$ cat src/rtl/minirisc_control_fsm.sv
// Multi-cycle control sequencer for the MiniRISC 8-bit CPU: fetch over a
// req/ack port, decode, then ALU, memory or branch step, with PC ownership.
module minirisc_control_fsm #(
    parameter int                    PC_WIDTH = 8,
    parameter logic [PC_WIDTH-1:0]   RESET_PC = '0
) (
    input  logic                i_Clk,
    input  logic                i_Reset,
    output logic                o_IMem_Req,
    output logic [PC_WIDTH-1:0] o_IMem_Addr,
    input  logic                i_IMem_Ack,
    input  logic [7:0]          i_IMem_Data,
    input  logic [7:0]          i_Read_Data_1,
    output logic [1:0]          o_Reg1,
    output logic [2:0]          o_Reg_Imm,
    output logic [1:0]          o_Write_Sel,
    output logic                o_Write_En,
    output logic                o_UseMem,
    output logic [1:0]          o_Alu_Op,
    output logic                o_Alu_Src_Imm,
    output logic                o_DMem_Req,
    output logic                o_DMem_We,
    input  logic                i_DMem_Ack,
    output logic                o_Retire,
    output logic                o_Halted
);

    typedef enum logic [2:0] {
        S_FETCH, S_DECODE, S_EXEC, S_MEM, S_BRANCH, S_HALT
    } state_t;

    localparam logic [2:0] OP_ADDI = 3'b100;
    localparam logic [2:0] OP_LD   = 3'b101;
    localparam logic [2:0] OP_ST   = 3'b110;
    localparam logic [2:0] OP_BNZ  = 3'b111;

    state_t              state, state_next;
    logic [PC_WIDTH-1:0] pc, pc_next;
    logic [7:0]          ir, ir_next;
    logic [2:0]          opcode;
    logic [PC_WIDTH-1:0] imm_sext;

    assign opcode   = ir[7:5];
    assign imm_sext = {{(PC_WIDTH-3){ir[2]}}, ir[2:0]};

    // IR only changes on a fetch ack, so the selects stay stable until retire.
    assign o_IMem_Addr = pc;
    assign o_Reg1      = ir[4:3];
    assign o_Write_Sel = ir[4:3];
    assign o_Reg_Imm   = ir[2:0];

    // NOTE: sequential state uses non-blocking assignments so every register
    // samples the pre-edge values of the others.
    always_ff @(posedge i_Clk) begin
        if (i_Reset) begin
            state <= S_FETCH;
            pc    <= RESET_PC;
            ir    <= 8'h00;
        end else begin
            state <= state_next;
            pc    <= pc_next;
            ir    <= ir_next;
        end
    end

    // NOTE: defaults first so no path through the case leaves a variable
    // unassigned, which would infer a latch.
    always_comb begin
        state_next = state;
        pc_next    = pc;
        ir_next    = ir;
        case (state)
            S_FETCH: begin
                if (i_IMem_Ack) begin
                    ir_next    = i_IMem_Data;
                    pc_next    = pc + PC_WIDTH'(1);
                    state_next = S_DECODE;
                end
            end
            S_DECODE: begin
                if (opcode == OP_BNZ)
                    state_next = (ir[2:0] == 3'b000) ? S_HALT : S_BRANCH;
                else if (opcode == OP_LD || opcode == OP_ST)
                    state_next = S_MEM;
                else
                    state_next = S_EXEC;
            end
            S_EXEC:   state_next = S_FETCH;
            S_MEM:    if (i_DMem_Ack) state_next = S_FETCH;
            S_BRANCH: begin
                // pc already points past the branch; offset wraps modulo 2^PC_WIDTH.
                if (i_Read_Data_1 != 8'h00) pc_next = pc + imm_sext;
                state_next = S_FETCH;
            end
            S_HALT:   state_next = S_HALT;
            default:  state_next = S_FETCH;
        endcase
    end

    // Reset gates every strobe so an ack landing in the reset cycle does nothing.
    always_comb begin
        o_IMem_Req    = 1'b0;
        o_Write_En    = 1'b0;
        o_UseMem      = 1'b0;
        o_Alu_Op      = 2'b00;
        o_Alu_Src_Imm = 1'b0;
        o_DMem_Req    = 1'b0;
        o_DMem_We     = 1'b0;
        o_Retire      = 1'b0;
        o_Halted      = 1'b0;
        if (!i_Reset) begin
            case (state)
                S_FETCH: o_IMem_Req = 1'b1;
                S_EXEC: begin
                    o_Alu_Op      = (opcode == OP_ADDI) ? 2'b00 : opcode[1:0];
                    o_Alu_Src_Imm = (opcode == OP_ADDI);
                    o_Write_En    = 1'b1;
                    o_Retire      = 1'b1;
                end
                S_MEM: begin
                    o_DMem_Req = 1'b1;
                    o_DMem_We  = (opcode == OP_ST);
                    if (i_DMem_Ack) begin
                        o_Retire   = 1'b1;
                        o_Write_En = (opcode == OP_LD);
                        o_UseMem   = (opcode == OP_LD);
                    end
                end
                S_BRANCH: o_Retire = 1'b1;
                S_HALT:   o_Halted = 1'b1;
                default: ;
            endcase
        end
    end

endmodule

$ cat config.mk
export PLATFORM = ihp-sg13g2
export DESIGN_NAME = minirisc_control_fsm
export DESIGN_NICKNAME = d
export VERILOG_FILES = /design/src/rtl/minirisc_control_fsm.sv
export SDC_FILE = /design/constraint.sdc
export NUM_CORES = 1
export LEC_CHECK = 0
export BUFFER_PORTS_ARGS = -buffer_cell sg13g2_buf_2
export CAP_MARGIN = 25
export CORE_MARGIN = 25
export CORE_UTILIZATION = 49
export DETAILED_ROUTE_END_ITERATION = 8
export GPL_ROUTABILITY_DRIVEN = 0
export PLACE_DENSITY = 0.78
export SLEW_MARGIN = 20
export SYNTH_ARGS = -nofsm -noshare
export SYNTH_HDL_FRONTEND = slang
export SYNTH_SLANG_ARGS = --single-unit
$ cat constraint.sdc
create_clock -name i_Clk -period 1.3 [get_ports i_Clk]
set_clock_uncertainty 0.1 [all_clocks]
set_input_delay 0.065 -clock i_Clk [delete_from_list [all_inputs] [get_ports i_Clk]]
set_output_delay 0.065 -clock i_Clk [all_outputs]
set_load 0.05 [all_outputs]
==> results of run 1 <==
power groups by stage:
stage / sequential, mW / clock, mW / combinational, mW
finish: 0.849 / 0.296 / 0.274
global route: 0.852 / 0.325 / 0.299
CTS: 0.847 / 0.305 / 0.254
detailed placement: 0.860 / 0 / 0.229
global placement: 0.860 / 0 / 0.226
floorplan: 0.861 / 0 / 0.177
Yosys cell counts, drive strengths merged, types with 3 or more instances:
master	number
and3	3
nand2	27
inv	8
a22oi	6
nor3	11
mux2	6
and2	4
buf	18
or2	4
dfrbpq	19
nand2b	7
a21oi	21
a221oi	6
o21ai	10
nor2	18
nand3	7
nor2b	10
nor4	8
logic make-up (layout without fill, tap and decap cells):
group	count (synthesis)	count (layout)
and+or+nand+nor	105	105
other	1	19
DFF	19	19
AOI/OAI and AO/OA	44	44
buffers and inverters	26	101
muxes	6	6
what timing repair did:
item	CTS	global route
setup buffers	1	7
hold buffers	9	0
gates cloned	0	0
pin swaps	0	5
endpoints found under the hold margin	9	0
resized for setup	6	17
setup endpoints to repair	6	15
worst register-to-register path, delay by kind of cell, from the launching register on:
kind	cells	stage delay (ns)
AOI/OAI and AO/OA	2	0.18
buffers and inverters	2	0.23
muxes	1	0.17
and+or+nand+nor	2	0.24
DFF	1	0.20
metrics by stage:
stage | setup WS [ns] | setup TNS (ns) | instances
2_1_floorplan | -0.182 | -0.182 | 219
5_1_grt | -0.0289 | -0.0289 | 294
3_5_place_dp | 0.0489 | 0 | 269
4_1_cts | 0.00338 | 0 | 287
3_3_place_gp | 0.0768 | 0 | 269
6_report | 0.0430 | 0 | 294
sequential cells by signal, indices dropped and copies added, names as in the netlist:
name / count
ir: 8
state: 3
o_IMem_Addr: 8
final cells by class:
class / count / area [um^2] / area share (%)
clock buffers: 7 / 87.1 / 2.39
clock inverters: 1 / 5.44 / 0.150
inverters: 8 / 45.4 / 1.25
multi-input cells: 155 / 1570 / 43.0
flip-flops and latches: 19 / 934 / 25.7
tie cells: 19 / 138 / 3.79
repair buffers: 85 / 862 / 23.7
cell usage in the layout (no fill, tap or decap), drive strengths merged:
cell type and count:
nor2b 10, or2 4, and2 4, dfrbpq 19, nand2b 7, and3 3
or4 2, nor3 11, nand4 1, a21oi 21, a21o 1, nand2 27
nor4 8, nand3 7, and4 2, buf 83, o21ai 10, inv 9
a221oi 6, tiehi 19, dlygate4sd3 9, nor2 18, or3 1, mux2 6
a22oi 6
worst paths after layout:
kind	startpoint	endpoint	slack (ns)	cells past startpoint
hold reg to reg	ir[3]	ir[3]	0.22	2
hold / removal	i_DMem_Ack	state[1]	0.05	4
setup reg to reg	state[0]	o_IMem_Addr[5]	0.06	7
setup / recovery	state[0]	o_DMem_We	0.04	6
metal layers:
layer / vias up / part of all wire (%)
Metal5: - / 0
Metal1: 879 / -
Metal2: 770 / 52
Metal3: 54 / 44
Metal4: 0 / 4.3
==> metrics.txt, run 1 <==
Crit Path Class flop to output port; core area 5310 um^2; Int Pwr 1.10 mW; CTS clk-pin slew, worst paths 0.04 ns; die area 15600 um^2; Comb power frac 19.3%; Tap Count 0; nets@finish 313; yosys warns 1; Metal3 wire length 2.86 mm; mean post-synth cell area 13.6 um^2; largest net degree at the start of global routing 9; CTS root buffer buf_4; cell at the slowest stage of the critical path dfrbpq_2; routed length per instance 22.3 um; post-route cell area 3640 um^2; via count 1703; DRT iter0 DRCs 113; Metal4 WL post-DR 279 um; clk sinks 19; Max Transition Viols Final 0; global-route wire length before repair 10.0 mm; GRT Metal3 Usage 8.91%; gr busiest metal Metal2; pins over their fanout limit 0; P&R area growth vs syn 33.0%; worst min-delay path class primary input to flop; Layout Utilization 68.5%; antenna violations before repair 0; post-synth top area cell dfrbpq_1; sequential power share 59.8%; post-synthesis mux area share 3.98%; Final ANT Viol Nets 0; Power Density 390 nW/um^2; Worst Tran Pin Value 0.204 ns; CP most frequent cell buf_8; Seq/Total Area, Yosys 34.0%; VDD IR-drop max 2870 uV; Worst setup EP type output port; simple-gate share of the synthesized area 34.6%; GRT Metal2 Usage 14.0%; Hold WS 0.0474 ns; post-route Metal2 wirelength 3.41 mm; outcome finished, final reports clean; ANT cells 0; drt total wl 6.55 mm; post-synthesis cell count 201; CTS tree done; via density per instance 5.79; Final Total Pwr 1.42 mW; crit start category flop; row cnt 19; Num CTS Buffers 5; WP data required 1.13 ns; top post-synthesis cells by area dfrbpq_1, nand2_1, a21oi_1; worst path cell trace buf_8, nand2b_1, nor3_2, buf_1, and4_1, buf_8; buffers and inverters on the worst path 3; Tmin final 1.26 ns; worst-case clock buffer depth 2; top cell type's share of synthesized area 34.0%; Leak 124 nW; CP top delay family simple AND/OR/NAND/NOR gates; relative slew slack 91.9%; Hold Violations, Final 0; clock power share 20.9%; RSZ-0062 raised after global routing yes; post-synthesis xor/xnor area fraction 0%; H-tree depth 2; Most used DFF post-synth dfrbpq_1; detailed placement HPWL 4.96 mm; Detailed Routing Iterations Pass 1 4; Die Ht 125 um; compound-gate portion of the synthesized area 16.7%; largest family of logic cells by synthesized area simple AND/OR/NAND/NOR gates; Skew-Pair Late Insertion Delay 0.19 ns; Switching Fraction 22.5%; WP data arrival 1.09 ns; Crit Path Max Fanout 5; DRC Markers 0; max_cap viols 0; Die Span X 125 um; Sw Pwr 0.319 mW; Final setup viols 0; share of cells above drive strength 1 25.9%; vias in the first global route 1681; total gr overflow 0; DP Area 3220 um^2; Max Fclk 796 MHz; Fillers 279; library cells used by synthesis 33; GRT Metal4 Usage 0%; period utilisation layout 96.7%; Starting Density 51.5%; Worst path max stage delay 0.20 ns; Total Routing Usage GR 5.58%; Post-Syn Area 2740 um^2; port bufs 44; IO Pins 45; flops & latches, synth 19
Power figures use the tool's default switching activity.
==> run 2, diff against run 1 <==
- CELL_PAD_IN_SITES_DETAIL_PLACEMENT: unset -> 2
- CELL_PAD_IN_SITES_GLOBAL_PLACEMENT: unset -> 2
- CORE_UTILIZATION: 49 -> 30
- MAX_ROUTING_LAYER: unset -> Metal4
- PLACE_DENSITY: 0.78 -> unset
- PLACE_DENSITY_LB_ADDON: unset -> 0.1
==> metrics.txt, run 2 (synthesis gave the netlist of run 1 again) <==
outcome finished, final reports clean; Skew-Pair Late Insertion Delay 0.20 ns (about the same); ANT cells 0 (unchanged); CTS root buffer buf_4; DP Area 3240 um^2 (+0.45%); Crit Path Class flop to flop; share of cells above drive strength 1 26.2% (+0.34 points); Crit Path Max Fanout 8 (+3); Fillers 643 (+130%); WP data required 1.26 ns (+0.13 ns); IO Pins 45 (unchanged); most frequent cells in the layout buf_2, nand2_1, buf_1; period utilisation layout 95.3% (-1.4 points); CTS tree done; DRT iter0 DRCs 82 (-27%); worst path cell trace nand2b_2, nor2_2, a21oi_2, buf_4, or3_2, a21oi_1; pins over their fanout limit 0 (unchanged); worst-case clock buffer depth 2 (unchanged); VDD IR-drop max 6280 uV (+120%); relative slew slack 90.8% (-1.1 points); post-route cell area 3580 um^2 (-1.6%); Power Density 400 nW/um^2 (+2.5%); Worst Tran Pin Value 0.231 ns (+0.0263 ns); Starting Density 31.7% (-20 points); Worst setup EP type flop; register area 936 um^2 (+0.19%); drt total wl 7.67 mm (+17%); detailed placement HPWL 6.19 mm (+25%); via density per instance 5.36 (-7.4%); Total Routing Usage GR 7.06% (+1.5 points); vias in the first global route 1799 (+7.0%); multi-input logic area 1540 um^2 (-1.7%); H-tree depth 2 (unchanged); clk sinks 19 (unchanged); Num CTS Buffers 5 (unchanged); Die Span X 146 um (+17%); Max Fclk 808 MHz (+1.5%); core area 8620 um^2 (+62%); worst min-delay path class primary input to flop; WP data arrival 1.20 ns (+0.11 ns); Total Neg Setup Slack 0 ns (unchanged); Detailed Routing Iterations Pass 1 4 (unchanged); global-route wire length before repair 12.3 mm (+23%); DRC Markers 0 (unchanged); largest net degree at the start of global routing 9 (unchanged); die area 21200 um^2 (+36%); Final Total Pwr 1.43 mW (+0.89%); Leak 318 nW (+160%); antenna violations before repair 0 (unchanged); port bufs 44 (unchanged); Hold Violations, Final 0 (unchanged); Tmin final 1.24 ns (-0.0187 ns); cell at the slowest stage of the critical path dfrbpq_2; routed length per instance 26.1 um (+17%); CTS clk-pin slew, worst paths 0.05 ns (about the same); reg2reg setup slack 0.06 ns (about the same); total gr overflow 0 (unchanged); row cnt 24 (+5); P&R area growth vs syn 30.8%; Tap Count 0 (unchanged); RSZ-0062 raised after global routing yes; nets@finish 313 (unchanged); Max Transition Viols Final 0 (unchanged); Final ANT Viol Nets 0 (unchanged); via count 1577 (-7.4%); Worst path max stage delay 0.22 ns (+0.02 ns); max_cap viols 0 (unchanged); most common cell after layout, fill and taps aside buf_2; crit start category flop; Die Ht 146 um (+17%); Final setup viols 0 (unchanged)
==> run 2: changes by cell type in the layout (fill, tap and decap cells not counted), moves of 2 or more <==
cell,delta
buf_2,+4
buf_8,-3
buf_1,-2
nor3_1,+2
nor3_2,-2
==> run 2: worst max-delay path, delay by kind of cell (launching register included) <==
kind / cells / cell delay (ns)
and+or+nand+nor: 3 / 0.47
DFF: 1 / 0.22
AOI/OAI and AO/OA: 2 / 0.19
buffers and inverters: 1 / 0.12
==> run 2: metrics by stage <==
stage | hold WS, ns | instances | util [%] | setup slack [ns]
floorplan | 0.0671 | 219 | - | -0.182
global placement | 0.139 | 269 | 37.5 | 0.0495
detailed placement | 0.142 | 269 | 37.5 | 0.0141
CTS | 0.00337 | 289 | 40.7 | 0.00492
global route | 0.0214 | 294 | 41.5 | -0.0385
finish | 0.0157 | 294 | 41.5 | 0.0617
==> run 2: power breakdown <==
group / switching [mW] / internal, mW
registers: 0.0235 / 0.827
clock network: 0.157 / 0.161
logic: 0.161 / 0.103
total: 0.341 / 1.09
==> run 2: area by class of cell <==
cell class / count / share of cell area [%]
Clock buffer: 7 / 2.43
Multi-Input combinational cell: 155 / 43.0
Inverter: 8 / 1.32
Clock inverter: 1 / 0.152
Tie cell: 19 / 3.85
Timing Repair Buffer: 85 / 23.1
Sequential cell: 19 / 26.2
==> run 2: metal layers <==
layer,global-route usage [%],vias up,wire (um),share of wire [%]
Metal1,-,883,-,-
Metal2,14.1,678,4580,60
Metal3,7.10,16,2970,39
Metal4,0,0,123,1.6
Metal5,-,-,0,0
==> run 2: repair_timing <==
item,4_1_cts,5_1_grt
setup endpoints to repair,4,11
setup buffers,3,5
hold endpoints to repair,9,0
hold buffers,9,0
gates resized for setup,3,11
pin swaps,1,6
gates cloned,0,0
==> run 2: worst paths after layout <==
path,startpoint,endpoint,cells past startpoint
min reg2reg,ir[3],ir[3],2
min,i_DMem_Ack,state[1],4
max,state[1],o_IMem_Addr[0],6
max reg2reg,state[1],o_IMem_Addr[0],6
==> run 3, diff against run 2 <==
- RECOVER_POWER: unset -> 100
==> metrics.txt, run 3 (synthesis gave the netlist of run 1 again) <==
IO Pins 45 (unchanged); reg2reg setup slack 0.06 ns (about the same); Worst Tran Pin Value 0.232 ns (+0.000995 ns); Leak 318 nW (+0.12%); Crit Path Max Fanout 8 (unchanged); Metal3 wire length 3.02 mm (+1.7%); DRC Markers 0 (unchanged); max_cap viols 0 (unchanged); Power Density 402 nW/um^2 (+0.55%); post-route Metal2 wirelength 4.66 mm (+1.9%); Crit Path Class flop to flop; port bufs 44 (unchanged); Tmin final 1.24 ns (+0.00245 ns); outcome finished, final reports clean; Final setup viols 0 (unchanged); worst reg2reg path depth 6 (unchanged); crit start category flop; Die Span X 146 um (unchanged); most common cell after layout, fill and taps aside buf_1; total gr overflow 0 (unchanged); CTS clk-pin slew, worst paths 0.05 ns (about the same); vias in the first global route 1799 (unchanged); via density per instance 5.43 (+1.1%); WP data arrival 1.20 ns (about the same); drt total wl 7.73 mm (+0.70%); Total Neg Setup Slack 0 ns (unchanged); CTS root buffer buf_4; Max Fclk 806 MHz (-0.20%); clk sinks 19 (unchanged); antenna violations before repair 0 (unchanged); Skew-Pair Late Insertion Delay 0.20 ns (about the same); core area 8620 um^2 (unchanged); die area 21200 um^2 (unchanged); Max Transition Viols Final 0 (unchanged); share of cells above drive strength 1 21.4% (-4.8 points); Num CTS Buffers 5 (unchanged); routed length per instance 26.3 um (+0.70%); largest net degree at the start of global routing 9 (unchanged); via count 1595 (+1.1%); Die Ht 146 um (unchanged); Fillers 646 (+0.47%); row cnt 24 (unchanged); most frequent cells in the layout buf_1, buf_2, nand2_1; global-route wire length before repair 12.3 mm (unchanged); Critical Path Sink o_IMem_Addr[0]; H-tree depth 2 (unchanged); worst min-delay path class primary input to flop; Place WS 0.0141 ns (unchanged); detailed placement HPWL 6.19 mm (unchanged); max layer used Metal4; nets@finish 313 (unchanged); Hold Violations, Final 0 (unchanged); R2R Path End o_IMem_Addr[0]; Starting Density 31.7% (unchanged); Reg-to-Reg Start state[1]; Worst setup EP type flop; RSZ-0062 raised after global routing yes; post-route worst setup slack 0.0592 ns (-0.00245 ns); Tap Count 0 (unchanged); CTS tree done; Crit. Startpoint state[1]; P&R area growth vs syn 29.9%; Detailed Routing Iterations Pass 1 4 (unchanged); Total Routing Usage GR 7.06% (unchanged); pins over their fanout limit 0 (unchanged); period utilisation layout 95.4% (+0.19 points); VDD IR-drop max 6320 uV (+0.63%); DRT iter0 DRCs 81 (-1.2%); relative slew slack 90.8% (about the same); Metal4 WL post-DR 39 um (-68%); WP data required 1.26 ns (about the same); Final ANT Viol Nets 0 (unchanged); worst-case clock buffer depth 2 (unchanged); ANT cells 0 (unchanged)
## run 3: cell types whose count changed in the layout (fill, tap and decap cells not counted)
| cell | before | now |
|---|---|---|
| buf_2 | 50 | 36 |
| buf_1 | 24 | 38 |
## run 3: report_power, final
group          switching, mW  internal [mW]  total [mW]
clock                  0.158          0.161       0.320
sequential            0.0232          0.827       0.850
combinational          0.161         0.0987       0.260
## run 3: what timing repair did
action | CTS | global route
endpoints found under the hold margin | 9 | 0
hold buffers | 9 | 0
resized for setup | 3 | 11
endpoints found under the setup margin | 4 | 11
pin swaps | 1 | 6
setup buffers | 3 | 5
## run 3: metrics by stage
stage	instances	power, mW	area (um^2)	hold slack [ns]	util, %
3_5_place_dp	269	1.10	3240	0.142	37.5
4_1_cts	289	1.44	3510	0.00337	40.7
3_3_place_gp	269	1.10	3240	0.139	37.5
6_report	294	1.43	3550	0.0141	41.2
5_1_grt	294	1.50	3550	0.0214	41.2
2_1_floorplan	219	1.04	2900	0.0671	-
## run 3: cell type report
class / count / area [um^2] / share of cell area, %
clock inverters: 1 / 5.44 / 0.153
tie cells: 19 / 138 / 3.88
multi-input cells: 155 / 1540 / 43.3
clock buffers: 7 / 87.1 / 2.45
repair buffers: 85 / 802 / 22.6
inverters: 8 / 47.2 / 1.33
flip-flops and latches: 19 / 936 / 26.3
## run 3: routing by layer
metal | up-vias | track usage (%)
Metal1 | 881 | -
Metal2 | 704 | 14.1
Metal3 | 10 | 7.10
Metal4 | 0 | 0
Metal5 | - | -
## run 3: how the worst min path moves through the flow
stage	from	endpoint	slack (ns)	cells past startpoint
after floorplan	i_IMem_Data[4]	ir[4]	0.07	2
after global placement	i_IMem_Data[5]	ir[5]	0.14	3
after detailed placement	i_IMem_Data[5]	ir[5]	0.14	3
after CTS	i_DMem_Ack	state[1]	0.003	4
after global routing	i_DMem_Ack	state[1]	0.02	4
final	i_DMem_Ack	state[1]	0.01	4
## run 3: critical path, cell delays in order (launching register included)
cell	delay, ns
dfrbpq_2	0.22
nand2b_2	0.16
nor2_2	0.13
a21oi_2	0.10
buf_4	0.12
or3_2	0.18
a21oi_1	0.09
